**src/rtl/forwarding_unit.sv**
```systemverilog
// EX-stage operand bypass select generation for the pipelined CPU, with
// registered select copies and saturating forwarding-event counters.
module forwarding_unit #(
    parameter int unsigned REG_AW     = 3,
    parameter int unsigned CNT_W      = 16,
    parameter bit          R0_IS_ZERO = 1'b0
) (
    input  logic              clk,
    input  logic              rst_n,
    input  logic [REG_AW-1:0] EX_rs,
    input  logic [REG_AW-1:0] EX_rt,
    input  logic [REG_AW-1:0] MEM_rd,
    input  logic [REG_AW-1:0] WB_rd,
    input  logic              MEM_regwrite,
    input  logic              WB_regwrite,
    input  logic              cnt_clr,
    output logic [1:0]        mux_in1,
    output logic [1:0]        mux_in2,
    output logic [1:0]        mux_in1_q,
    output logic [1:0]        mux_in2_q,
    output logic              fwd_any,
    output logic [CNT_W-1:0]  mem_fwd_cnt,
    output logic [CNT_W-1:0]  wb_fwd_cnt
);

    localparam logic [1:0] SEL_RF  = 2'b00;
    localparam logic [1:0] SEL_MEM = 2'b01;
    localparam logic [1:0] SEL_WB  = 2'b10;

    logic mem_valid;
    logic wb_valid;
    logic mem_hit;
    logic wb_hit;

    // A stage is a forwarding source only if it writes a real (non-hardwired) register
    assign mem_valid = MEM_regwrite && !(R0_IS_ZERO && (MEM_rd == '0));
    assign wb_valid  = WB_regwrite  && !(R0_IS_ZERO && (WB_rd  == '0));

    // MEM holds the newer value, so it wins over WB
    always_comb begin
        mux_in1 = SEL_RF;
        if (mem_valid && (MEM_rd == EX_rs)) begin
            mux_in1 = SEL_MEM;
        end else if (wb_valid && (WB_rd == EX_rs)) begin
            mux_in1 = SEL_WB;
        end
    end

    always_comb begin
        mux_in2 = SEL_RF;
        if (mem_valid && (MEM_rd == EX_rt)) begin
            mux_in2 = SEL_MEM;
        end else if (wb_valid && (WB_rd == EX_rt)) begin
            mux_in2 = SEL_WB;
        end
    end

    assign fwd_any = (mux_in1 != SEL_RF) || (mux_in2 != SEL_RF);
    assign mem_hit = (mux_in1 == SEL_MEM) || (mux_in2 == SEL_MEM);
    assign wb_hit  = (mux_in1 == SEL_WB)  || (mux_in2 == SEL_WB);

    always_ff @(posedge clk or negedge rst_n) begin
        if (!rst_n) begin
            mux_in1_q <= SEL_RF;
            mux_in2_q <= SEL_RF;
        end else begin
            mux_in1_q <= mux_in1;
            mux_in2_q <= mux_in2;
        end
    end

    // Saturating event counters; clear beats increment
    always_ff @(posedge clk or negedge rst_n) begin
        if (!rst_n) begin
            mem_fwd_cnt <= '0;
            wb_fwd_cnt  <= '0;
        end else if (cnt_clr) begin
            mem_fwd_cnt <= '0;
            wb_fwd_cnt  <= '0;
        end else begin
            if (mem_hit && (mem_fwd_cnt != '1)) begin
                mem_fwd_cnt <= mem_fwd_cnt + CNT_W'(1);
            end
            if (wb_hit && (wb_fwd_cnt != '1)) begin
                wb_fwd_cnt <= wb_fwd_cnt + CNT_W'(1);
            end
        end
    end

endmodule

```
**config.mk**
```make
export PLATFORM = asap7
export DESIGN_NAME = forwarding_unit
export DESIGN_NICKNAME = d
export VERILOG_FILES = /design/src/rtl/forwarding_unit.sv
export SDC_FILE = /design/constraint.sdc
export NUM_CORES = 1
export LEC_CHECK = 0
export ABC_AREA = 0
export BUFFER_PORTS_ARGS = -buffer_cell BUFx2_ASAP7_75t_R
export CAP_MARGIN = 20
export CORE_MARGIN = 2
export CORE_UTILIZATION = 39
export CORNER = BC
export CTS_BUF_LIST = BUFx2_ASAP7_75t_R
export DETAILED_ROUTE_END_ITERATION = 8
export GPL_TIMING_DRIVEN = 0
export SLEW_MARGIN = 25
export SYNTH_ARGS = -nofsm -noshare
export SYNTH_HDL_FRONTEND = slang
export SYNTH_SLANG_ARGS = --single-unit
```
**constraint.sdc**
```tcl
# times in ps, capacitances in fF
create_clock -name clk -period 402 [get_ports clk]
set_clock_uncertainty 5 [all_clocks]
set_input_delay 20.1 -clock clk [delete_from_list [all_inputs] [get_ports clk]]
set_output_delay 20.1 -clock clk [all_outputs]
set_load 2 [all_outputs]
```
# Word-level counts from Yosys, hierarchy flattened
# Index checks and enable logic that the tools add are counted.
[word_totals]
ff_bits = 36
inputBits = 17
[classes]
n_addsub = 2
eq_ne = 10
mux = 8
n_reduce_logical = 13
[op_table]
columns = ["op", "n"]
rows = [
  ["$mux W16", 4],
  ["$add A16 B1 Y16 const B", 2],
  ["$ne A16 B16 Y1 const B", 2],
  ["$eq A3 B3 Y1", 4],
  ["$mux W2", 4],
  ["$reduce_bool A2 Y1", 4],
  ["$logic_and A1 B1 Y1", 6],
  ["$eq A2 B1 Y1 const B", 2],
  ["$eq A2 B2 Y1 const B", 2],
  ["$logic_or A1 B1 Y1", 3],
]

# Depth between registers and ports, before layout
# Gate-level depths: netlist of run 1.
[depth]
ltp_word = 9
depth_mapped = 8

# Worst setup path before layout of run 1
# OpenSTA, ideal clock, no wires.
[synth_path]
path_kind = "register -> register"
startpoint = "reg wb_fwd_cnt[6]"
endpoint = "reg wb_fwd_cnt[4]"
setup_time_ps = 5.9
arrival_ps = 186.4
required_ps = 391.1
path_slack_ps = 204.7
stages_incl_launch_ff = 6
path_buffers = 0
period_less_slack_ps = 197.3
cell_sequence = "DFFASRHQNx1 > OR5x1 > OR3x2 > OA211x2 > AO21x1 > OA211x2"
[synth_via]
elab_chain_cells = 3
[synth_rtl]
columns = ["element", "line_no", "source"]
rows = [
  ["start: declaration", "23", "output logic [CNT_W-1:0] wb_fwd_cnt"],
  ["start signal: assignment", "85", "wb_fwd_cnt <= wb_fwd_cnt + CNT_W'(1);"],
  ["$ne A16 B16 Y1", "84", "if (wb_hit && (wb_fwd_cnt != '1)) begin"],
  ["$logic_and A1 B1 Y1", "84", ""],
  ["$reduce_bool A2 Y1 (no source line)", "-", ""],
]
# No other way between the ends.
# A chain may end at the register's enable or synchronous reset.

# Worst setup path in the final report of run 1
[layout_path]
startpoint = "reg mem_fwd_cnt[0]"
endpoint = "reg mem_fwd_cnt[4]"
[layout_via]
elab_chain_cells = 3
word_cells_on_any_way = 6
cone_classes = "1 x add/sub; 1 x eq/ne; 2 x mux; 2 x reduce/logical"
[layout_rtl]
columns = ["element", "line_no", "source"]
rows = [
  ["start: declaration", "22", "output logic [CNT_W-1:0] mem_fwd_cnt,"],
  ["start signal: assignment", "82", "mem_fwd_cnt <= mem_fwd_cnt + CNT_W'(1);"],
  ["$add A16 B1 Y16 or $ne A16 B16 Y1 (tied branches)", "82, 81", ""],
  ["$mux W16 or $logic_and A1 B1 Y1 (tied branches)", "81", "if (mem_hit && (mem_fwd_cnt != '1)) begin"],
  ["$mux W16 or $reduce_bool A2 Y1 (tied branches)", "-", ""],
]
# Parallel ways exist; a longest one is shown, timed or not. The select of a mux whose other input is x is not followed.

==> results of run 1 <==
## worst reg2reg max path, stage delays in order, from the launching register on
cell and delay [ps]:
DFFASRHQNx1 60, OR4x1 42, NOR2x1 16, AO221x1 28
BUFx6f 20, OAI21x1 8, OA211x2 27
## power groups by stage
stage	Sequential (mW)	Clock, mW	Combinational, mW
3_3_place_gp	0.0800	0	0.0456
4_1_cts	0.0774	0.0696	0.0461
3_5_place_dp	0.0801	0	0.0457
6_report	0.0774	0.0684	0.0458
2_1_floorplan	0.0799	0	0.0315
5_1_grt	0.0776	0.0743	0.0482
## per-layer routing
layer,GRT usage [%],routed length [um]
M5,1.35,23
M4,3.04,84
M2,11.1,278
M7,0,0
M6,0,0
M3,10.4,342
## logic make-up (layout without fill, tap and decap cells)
kind of cell / Yosys count / in the layout / share of synthesized area, %
buffers and inverters: 53 / 120 / 9.51
AO/OA/AOI/OAI: 56 / 56 / 21.0
AND/OR/NAND/NOR: 70 / 70 / 20.6
flip-flops: 36 / 36 / 42.2
other: 1 / 36 / 0.135
XOR/XNOR: 13 / 13 / 6.54
## cells in the final DEF (no fill, tap or decap)
cell,Yosys,routed
AOI21x1,5,5
AOI211x1,5,5
XOR2x2,4,4
AND5x1,2,2
OR2x2,4,4
BUFx6f,4,4
TIEHIx1,1,36
AO31x2,3,3
OR4x1,13,13
BUFx2,3,69
OR3x1,10,10
INVx2,0,1
AO21x1,16,16
NAND2x1,5,5
OA21x2,6,6
AND4x1,3,3
BUFx3,1,1
OR3x2,1,1
AND2x2,3,3
OR5x1,4,4
AO221x1,2,2
XNOR2x2,7,7
AND3x1,10,10
AOI22x1,2,2
DFFASRHQNx1,36,36
OAI21x1,6,6
OA211x2,9,9
NOR2x1,10,10
INVx1,44,44
AND3x2,4,4
XOR2x1,2,2
AO22x1,1,1
BUFx12f,1,1
AO22x2,1,1
NAND3x1,1,1
## worst max-delay path by stage
stage,start,end,slack (ps),depth (start not counted)
2_1_floorplan,wb_fwd_cnt[6]$_DFFE_PN0P_,wb_fwd_cnt[4]$_DFFE_PN0P_,205,5
3_3_place_gp,wb_fwd_cnt[6]$_DFFE_PN0P_,wb_fwd_cnt[4]$_DFFE_PN0P_,198,5
3_5_place_dp,wb_fwd_cnt[6]$_DFFE_PN0P_,wb_fwd_cnt[4]$_DFFE_PN0P_,196,5
4_1_cts,mem_fwd_cnt[0]$_DFFE_PN0P_,mem_fwd_cnt[4]$_DFFE_PN0P_,194,6
5_1_grt,mem_fwd_cnt[0]$_DFFE_PN0P_,mem_fwd_cnt[7]$_DFFE_PN0P_,189,6
6_report,mem_fwd_cnt[0]$_DFFE_PN0P_,mem_fwd_cnt[4]$_DFFE_PN0P_,192,6
## flip-flops by register name, indices dropped and copies added, names as in the netlist
signal,flops
mem_fwd_cnt,16
wb_fwd_cnt,16
mux_in1_q,2
mux_in2_q,2
## area by class of cell
type / instances / area (sq um) / area share [%]
Tie cell: 36 / 1.57 / 3.87
Tap cell: 66 / 1.92 / 4.73
Sequential cell: 36 / 13.6 / 33.6
Inverter: 44 / 1.92 / 4.73
Timing Repair Buffer: 59 / 4.30 / 10.6
Clock buffer: 7 / 0.510 / 1.25
Clock inverter: 1 / 0.0583 / 0.143
Multi-Input combinational cell: 139 / 15.6 / 38.3
Buffer: 9 / 1.15 / 2.83
## metrics by stage
stage / worst slack [ps] / area [sq um] / util (%)
final: 192 / 40.7 / 50.6
after global routing: 189 / 40.7 / 50.6
after CTS: 194 / 40.7 / 50.6
after detailed placement: 196 / 39.9 / 49.7
after global placement: 198 / 39.9 / 49.7
after floorplan: 205 / 33.9 / -
==> results_dict.tcl, run 1 <==
set metrics [dict create \
    drc 0 \
    io_buffers 57 \
    drv_slew 0 \
    hold_path_class "in -> reg" \
    cts_root_buffer "BUFx2" \
    yosysMostFrequentCell "INVx1" \
    viasPerCell 6.19 \
    fin_crit_ps 210 \
    p_int_mw 0.120 \
    crit_path_top_delay_cell "DFFASRHQNx1" \
    ff2ff_setup_slack_ps 192 \
    drt_iter0_markers 41 \
    hold_slack_ps 3.61 \
    rr_startpoint "mem_fwd_cnt[0]$_DFFE_PN0P_" \
    h-tree-depth 2 \
    setup_tns_ps 0 \
    rows 33 \
    fin_total_pwr_mw 0.192 \
    start_util_pct 40.2 \
    tightest_slew_ps 121 \
    powerDensity_mw_per_mm2 4710 \
    p_sw_mw 0.0712 \
    synthCells 229 \
    hold_viol 0 \
    io_pins 58 \
    coreArea_sq_um 80.4 \
    die_h_um 13.1 \
    cellLeakagePower_nw 20.4 \
    drive_gt1_share_pct 35.6 \
    combPwrFrac_pct 23.9 \
    drt-total-wl_um 729 \
    worstHoldStart "cnt_clr" \
    crit_family "compound AO/OA/AOI/OAI gates" \
    rsz0062_at_grt "false" \
    ys_top_cells_by_area "DFFASRHQNx1 42%, INVx1 6.0%, AO21x1 4.3%" \
    postSynthAreaPerCell_sq_um 0.141 \
    crit_arrival_ps 239 \
    cp-start-kind "flop" \
    hold_path_end "mem_fwd_cnt[13]$_DFFE_PN0P_" \
    grt_pass1_wl_mm 1.16 \
    fin_cells 397 \
    slew_headroom_pct 62.2 \
    critical_path_class "reg -> reg" \
    die_w_um 13.1 \
    timing.final.crit_share_pct 52.1 \
    worstPathRequired_ps 432 \
    die_area_sq_um 172 \
    postCtsSetupRepairBufs 0 \
    crit_buf_inv 1 \
    track_usage_pct 5.29 \
    grt-ovfl-total 0 \
    critical_path.max_fanout 10 \
    ys_ff_latch 36 \
    yosys_warnings 1 \
    nFillCells 467 \
    slowest_delay_ps 60 \
    netlist_area_sq_um 32.3 \
    fmax_mhz 4770 \
    synth_cell_type_count 34 \
    async_flop_share_pct 100 \
    path_clk_slew_ps 25 \
    numPlacedInstances 387 \
    swShare_pct 37.1 \
    p_clk_share_pct 35.7 \
    wl_per_cell_um 1.84 \
    num_vias 2458 \
    ctsResizeCount 0 \
    vdd_drop_max_mv 1.53 \
    status "finished clean" \
    tritoncts "built" \
    ys_seq_area_share_pct 42.2 \
    synth_largest_area_cell "DFFASRHQNx1" \
    cts_buffer_depth 2 \
    ys_dominant_reg_cell "DFFASRHQNx1" \
    yosys-top-cells-count "44 x INVx1, 36 x DFFASRHQNx1, 16 x AO21x1" \
    gp_congestion 0.529 \
    numClockSinks 36 \
    area_delta_synth_final_pct 25.7 \
    endpoint_kind "flop" \
    cts_hold_buf 2 \
    reg2reg_depth 6 \
    grt_pass1_vias 2302 \
    path_cells "OR4x1, NOR2x1, AO221x1, BUFx6f, OAI21x1, OA211x2" \
    num_antenna_cells 0 \
    netlist.area_leader.share_pct 42.2 \
    drtAntennaViolNets 0 \
    dp_hpwl_um 571 \
    first_pass_iters 4 \
    cts_made_buffers 5 \
    r2r-end "mem_fwd_cnt[4]$_DFFE_PN0P_" \
    setup_violations 0 \
    clk_latency_ps 39 \
    pwr-share-seq_pct 40.4 \
    maxCapViolCount 0 \
    hold_path_depth 4 \
    grt_max_degree 37 \
    nets 347 \
]
(Power assumes the default switching activity.)
==> run 2, diff against run 1 <==
- clock period: 402 -> 200 ps (I/O delays scaled with it)
==> run 2 against run 1 <==
Effect of this change: sequential power is 99% higher; utilization is 2.6 points higher; clock power is 100% higher; sequential share of layout area is 1.7 points lower; cell area is 5.2% higher; the flow now finishes with violations (setup timing); maximum frequency is 4.4% higher; routed wire length is 5.2% higher; clock-buffer cell count stayed put; total power is 110% higher; non-clock buffer count is 24 higher; global-route usage is 0.26 points higher; critical path depth is 1 lower.
==> results_dict.tcl, run 2 (synthesized netlist as in run 1, its figures left out) <==
set metrics [dict create \
    crit_arrival_ps 231 \
    top_regs "mem_fwd_cnt: 16 flops, wb_fwd_cnt: 16 flops" \
    hold_viol 0 \
    coreArea_sq_um 80.4 \
    fin_total_pwr_mw 0.393 \
    setup_violations 1 \
    rr_startpoint "wb_fwd_cnt[11]$_DFFE_PN0P_" \
    crit_path_top_delay_cell "DFFASRHQNx1" \
    grtUsagem4_pct 3.02 \
    tritoncts "built" \
    p_sw_mw 0.145 \
    path_common_cell "OA211x2" \
    busiest_layer "M2" \
    rows 33 \
    drt_iter0_markers 36 \
    io_pins 58 \
    r2r-end "wb_fwd_cnt[4]$_DFFE_PN0P_" \
    num_vias 2565 \
    path_cells "OR5x1, OR3x2, OA211x2, AO21x1, OA211x2" \
    nets 371 \
    critical_path_class "reg -> reg" \
    numClockSinks 36 \
    cts_root_buffer "BUFx2" \
    grt_pass1_wl_mm 1.21 \
    critical_path.max_fanout 7 \
    rsz0062_at_grt "true" \
    powerDensity_mw_per_mm2 9190 \
    final_common_cell "BUFx2" \
    ff2ff_setup_slack_ps -0.7 \
    drtAntennaViolNets 0 \
    die_w_um 13.1 \
    worstPathRequired_ps 230 \
    h-tree-depth 2 \
    drt-total-wl_um 767 \
    layout_setup_ws_ps -0.660 \
    fin_crit_ps 201 \
    combPwrFrac_pct 25.7 \
    swShare_pct 36.9 \
    crit_family "simple AND/OR/NAND/NOR gates" \
    fmax_mhz 4980 \
    timing.final.crit_share_pct 100 \
    path_clk_slew_ps 25 \
    cts_made_buffers 5 \
    slew_headroom_pct 67.8 \
    die_area_sq_um 172 \
    wl_per_cell_um 1.82 \
    gp_congestion 0.529 \
    io_buffers 57 \
    area_delta_synth_final_pct 32.3 \
    dp_hpwl_um 571 \
    p_clk_share_pct 35.1 \
    crit_buf_inv 0 \
    first_pass_iters 4 \
    start_util_pct 40.2 \
    clk_latency_ps 39 \
    vdd_drop_max_mv 3.08 \
    globalRoutem3Util_pct 11.0 \
    reg2reg_depth 5 \
    drv_slew 0 \
    pwr-share-seq_pct 39.2 \
    cp-start-kind "flop" \
    die_h_um 13.1 \
    maxCapViolCount 0 \
    status "finished with violations" \
    violations "setup timing" \
    drc 0 \
    tightest_slew_ps 103 \
    finalCoreUtilization_pct 53.3 \
    grt_max_degree 31 \
    cts_buffer_depth 2 \
    grt_pass1_vias 2407 \
    slowest_delay_ps 50 \
    layout_common_cells "73 x BUFx2, 44 x INVx1, 36 x DFFASRHQNx1, 36 x TIEHIx1, 20 x BUFx3" \
    num_antenna_cells 0 \
    grt-ovfl-total 0 \
    viasPerCell 6.09 \
    cellLeakagePower_nw 23.6 \
    drive_gt1_share_pct 40.6 \
    grt_use_m2_pct 11.7 \
    endpoint_kind "flop" \
    p_int_mw 0.248 \
    track_usage_pct 5.55 \
    hold_path_class "in -> async" \
]
[run 2: changes by cell type in the layout (fill, tap and decap cells not counted)]
cell	before	now
AO221x1	2	1
AO22x1	1	0
AO221x2	0	1
BUFx3	1	20
BUFx2	69	73
AO22x2	1	2
BUFx6f	4	5
[run 2: final cells by class]
class	count	area [sq um]
repair buffers	83	6.40
multi-input cells	139	15.6
well taps	66	1.92
plain buffers	9	1.15
tie cells	36	1.57
clock buffers	7	0.510
fillers	475	37.6
inverters	44	1.92
clock inverters	1	0.0583
flip-flops and latches	36	13.6
[run 2: how the worst max path moves through the flow]
stage,from,to,slack [ps],cells after the start
4_1_cts,wb_fwd_cnt[11]$_DFFE_PN0P_,wb_fwd_cnt[4]$_DFFE_PN0P_,0.2,5
5_1_grt,wb_fwd_cnt[5]$_DFFE_PN0P_,wb_fwd_cnt[4]$_DFFE_PN0P_,-3,5
6_report,wb_fwd_cnt[11]$_DFFE_PN0P_,wb_fwd_cnt[4]$_DFFE_PN0P_,-0.7,5
3_3_place_gp,wb_fwd_cnt[6]$_DFFE_PN0P_,wb_fwd_cnt[4]$_DFFE_PN0P_,-4,5
2_1_floorplan,wb_fwd_cnt[6]$_DFFE_PN0P_,wb_fwd_cnt[4]$_DFFE_PN0P_,3,5
3_5_place_dp,wb_fwd_cnt[6]$_DFFE_PN0P_,wb_fwd_cnt[4]$_DFFE_PN0P_,-6,5
[run 2: through the flow]
stage	instances	TNS (ps)	cell area (sq um)	setup slack, ps	hold WS [ps]
final	421	-0.660	42.8	-0.660	0.972
after global routing	421	-5.80	42.8	-3.06	0.966
after CTS	416	0	42.3	0.248	1.34
after detailed placement	387	-22.1	39.9	-5.52	25.3
after global placement	387	-16.7	39.9	-4.37	25.6
after floorplan	264	0	33.9	2.70	-11.9
[run 2: routing by layer]
layer / wire [um] / part of all wire [%] / vias to the layer above
M2: 294 / 38 / 1407
M3: 367 / 48 / 131
M6: 0 / 0 / 0
M7: 0 / 0 / -
M1: - / - / 999
M4: 81 / 11 / 28
M5: 23 / 3.0 / 0
[run 2: power by group through the flow]
stage | Combinational, mW | Sequential [mW] | Clock [mW]
floorplan | 0.0633 | 0.161 | 0
global placement | 0.0917 | 0.161 | 0
detailed placement | 0.0918 | 0.161 | 0
CTS | 0.0975 | 0.154 | 0.140
global route | 0.106 | 0.155 | 0.149
finish | 0.101 | 0.154 | 0.138
[run 2: worst register-to-register path, stage delays in order (launching register included)]
cell and delay [ps]:
DFFASRHQNx1 50, OR5x1 39, OR3x2 34, OA211x2 29, AO21x1 16, OA211x2 25
[run 2: repair_timing]
item,4_1_cts,5_1_grt
hold endpoints to repair,46,0
setup endpoints to repair,16,10
gates resized for setup,0,3
hold buffers,6,0
setup buffers,15,4
pin swaps,4,7
cloned,0,1
==> run 3, diff against run 2 <==
- ABC_AREA: 0 -> 1
- PLACE_DENSITY: not set -> 0.62
==> run 3 against run 2 <==
Effect of this change: the run now ends clean; via count rose by 28%; flip-flop and latch count unchanged; non-clock buffer count rose by 19; area after synthesis is 38% higher; highest routed layer unchanged.
==> results_dict.tcl, run 3 <==
set metrics [dict create \
    rr_startpoint "mem_fwd_cnt[1]$_DFFE_PN0P_" \
    gp_congestion 0.547 \
    tightest_slew_ps 67.2 \
    hold_viol 0 \
    maxCapViolCount 0 \
    layout_setup_ws_ps 6.28 \
    critical_path_class "reg -> reg" \
    h-tree-depth 2 \
    final_common_cell "BUFx2" \
    numClockSinks 36 \
    die_area_sq_um 215 \
    rsz0062_at_grt "true" \
    netlist_area_sq_um 44.5 \
    powerDensity_mw_per_mm2 9570 \
    io_buffers 55 \
    rows 38 \
    area_delta_synth_final_pct 29.5 \
    grt_pass1_vias 3135 \
    num_vias 3287 \
    grt_pass1_wl_mm 1.54 \
    start_util_pct 41.0 \
    grt-ovfl-total 0 \
    cts_made_buffers 5 \
    layout_common_cells "76 x BUFx2, 67 x NAND2x1, 48 x NOR2x1" \
    coreArea_sq_um 109 \
    critical_path.max_fanout 6 \
    synth_largest_area_cell "DFFASRHQNx1" \
    yosys-top-cells-count "71 x NAND2x1, 50 x NOR2x1, 48 x INVx1" \
    reg2reg_depth 8 \
    top_regs "mem_fwd_cnt: 16 flops, wb_fwd_cnt: 16 flops" \
    yosysMostFrequentCell "NAND2x1" \
    track_usage_pct 5.52 \
    finish.instance_area_sq_um 57.6 \
    tritoncts "built" \
    dp_hpwl_um 729 \
    netlist.area_leader.share_pct 30.7 \
    pre_cts_ws_ps -35.7 \
    synth_cell_type_count 25 \
    hold_path_class "in -> async" \
    viasPerCell 5.71 \
    first_pass_iters 2 \
    postSynthAreaPerCell_sq_um 0.126 \
    clk_latency_ps 41 \
    r2r-end "mem_fwd_cnt[11]$_DFFE_PN0P_" \
    drive_gt1_share_pct 37.2 \
    path_clk_slew_ps 27 \
    hold_slack_ps 4.67 \
    ys_ff_latch 36 \
    synthCells 353 \
    grtUsagem4_pct 2.43 \
    fin_total_pwr_mw 0.551 \
    ys_seq_area_share_pct 30.7 \
    cts_root_buffer "BUFx2" \
    setup_violations 0 \
    drt_iter0_markers 53 \
    num_antenna_cells 0 \
    ff2ff_setup_slack_ps 6 \
    wl_per_cell_um 1.67 \
    placed_area_sq_um 52.5 \
    vdd_drop_max_mv 2.95 \
    timing.final.crit_share_pct 96.9 \
    nets 516 \
    drv_slew 0 \
    fin_crit_ps 194 \
    ys_dominant_reg_cell "DFFASRHQNx1" \
    worstPathRequired_ps 222 \
    cellLeakagePower_nw 33.2 \
    cts_buffer_depth 2 \
    drtAntennaViolNets 0 \
    status "finished clean" \
    drt-total-wl_um 962 \
    async_flop_share_pct 100 \
    yosys_warnings 1 \
    drc 0 \
    crit_arrival_ps 216 \
    cp-start-kind "flop" \
    grt_max_degree 20 \
    io_pins 58 \
    endpoint_kind "flop" \
    fmax_mhz 5160 \
    globalRoutem3Util_pct 11.0 \
    die_w_um 14.7 \
    busiest_layer "M2" \
    grt_use_m2_pct 11.8 \
    ys_top_cells_by_area "DFFASRHQNx1 31%, NAND2x1 14%, NOR2x1 9.8%" \
    slew_headroom_pct 79.0 \
    die_h_um 14.7 \
]
run 3: cell count changes after synthesis, moves of 11 or more:
cell and delta:
AOI21x1 +20, NAND2x1 +66, NAND3x1 +12, OAI21x1 +19, OR4x1 -11, XOR2x2 +12, NOR2x1 +40
run 3: kinds of logic (layout without fill, tap and decap cells):
group,after synthesis,in the layout,share of synthesized area [%]
other,1,36,0.0984
XOR/XNOR,25,25,9.05
AO/OA/AOI/OAI,63,63,15.8
buffers and inverters,67,179,7.74
flip-flops,36,36,30.7
AND/OR/NAND/NOR,161,161,36.6
run 3: layer usage:
| metal | wire, um | share of wire [%] |
|---|---|---|
| M5 | 29 | 3.0 |
| M3 | 470 | 49 |
| M4 | 88 | 9.1 |
| M2 | 373 | 39 |
| M6 | 0 | 0 |
| M7 | 0 | 0 |
run 3: timing repair:
action | 4_1_cts | 5_1_grt
gates resized for setup | 4 | 2
setup endpoints to repair | 27 | 22
pin swaps | 9 | 9
hold buffers | 12 | 0
endpoints found under the hold margin | 42 | 0
setup buffers | 23 | 14
run 3: how the worst max path moves through the flow:
stage / endpoint / slack, ps / cells after the start / start
CTS: wb_fwd_cnt[10]$_DFFE_PN0P_ / 1 / 9 / wb_fwd_cnt[9]$_DFFE_PN0P_
global placement: wb_fwd_cnt[2]$_DFFE_PN0P_ / -35 / 8 / wb_fwd_cnt[11]$_DFFE_PN0P_
detailed placement: wb_fwd_cnt[3]$_DFFE_PN0P_ / -36 / 8 / wb_fwd_cnt[11]$_DFFE_PN0P_
global route: wb_fwd_cnt[12]$_DFFE_PN0P_ / -2 / 9 / wb_fwd_cnt[0]$_DFFE_PN0P_
finish: mem_fwd_cnt[11]$_DFFE_PN0P_ / 6 / 8 / mem_fwd_cnt[1]$_DFFE_PN0P_
floorplan: wb_fwd_cnt[10]$_DFFE_PN0P_ / -16 / 8 / wb_fwd_cnt[8]$_DFFE_PN0P_
run 3: cell type report:
cell class / instances / area, sq um
Clock buffer: 5 / 0.365
Clock inverter: 3 / 0.219
Fill cell: 656 / 51.0
Multi-Input combinational cell: 249 / 27.7
Tie cell: 36 / 1.57
Buffer: 7 / 0.671
Tap cell: 76 / 2.22
Sequential cell: 36 / 13.6
Timing Repair Buffer: 104 / 8.30
Inverter: 60 / 2.90
run 3: report_power, final:
| part | switching (mW) | internal [mW] |
|---|---|---|
| logic | 0.127 | 0.0918 |
| clock network | 0.104 | 0.0418 |
| registers | 0.0114 | 0.175 |
run 3: worst max-delay path, cell delays in order (launching register included):
cell,delay (ps)
DFFASRHQNx1,55
NOR2x2,14
NAND2x2,16
NOR2x2,15
NAND2x2,15
NAND2x2,13
NAND2x2,19
INVx3,15
OAI21x1,12
run 3: metrics by stage:
| step | util, % | instances | TNS, ps |
|---|---|---|---|
| after CTS | 51.8 | 562 | 0 |
| after detailed placement | 48.3 | 519 | -448 |
| after floorplan | - | 388 | -141 |
| after global placement | 48.3 | 519 | -447 |
| final | 53.0 | 576 | 0 |
| after global routing | 53.0 | 576 | -5.53 |
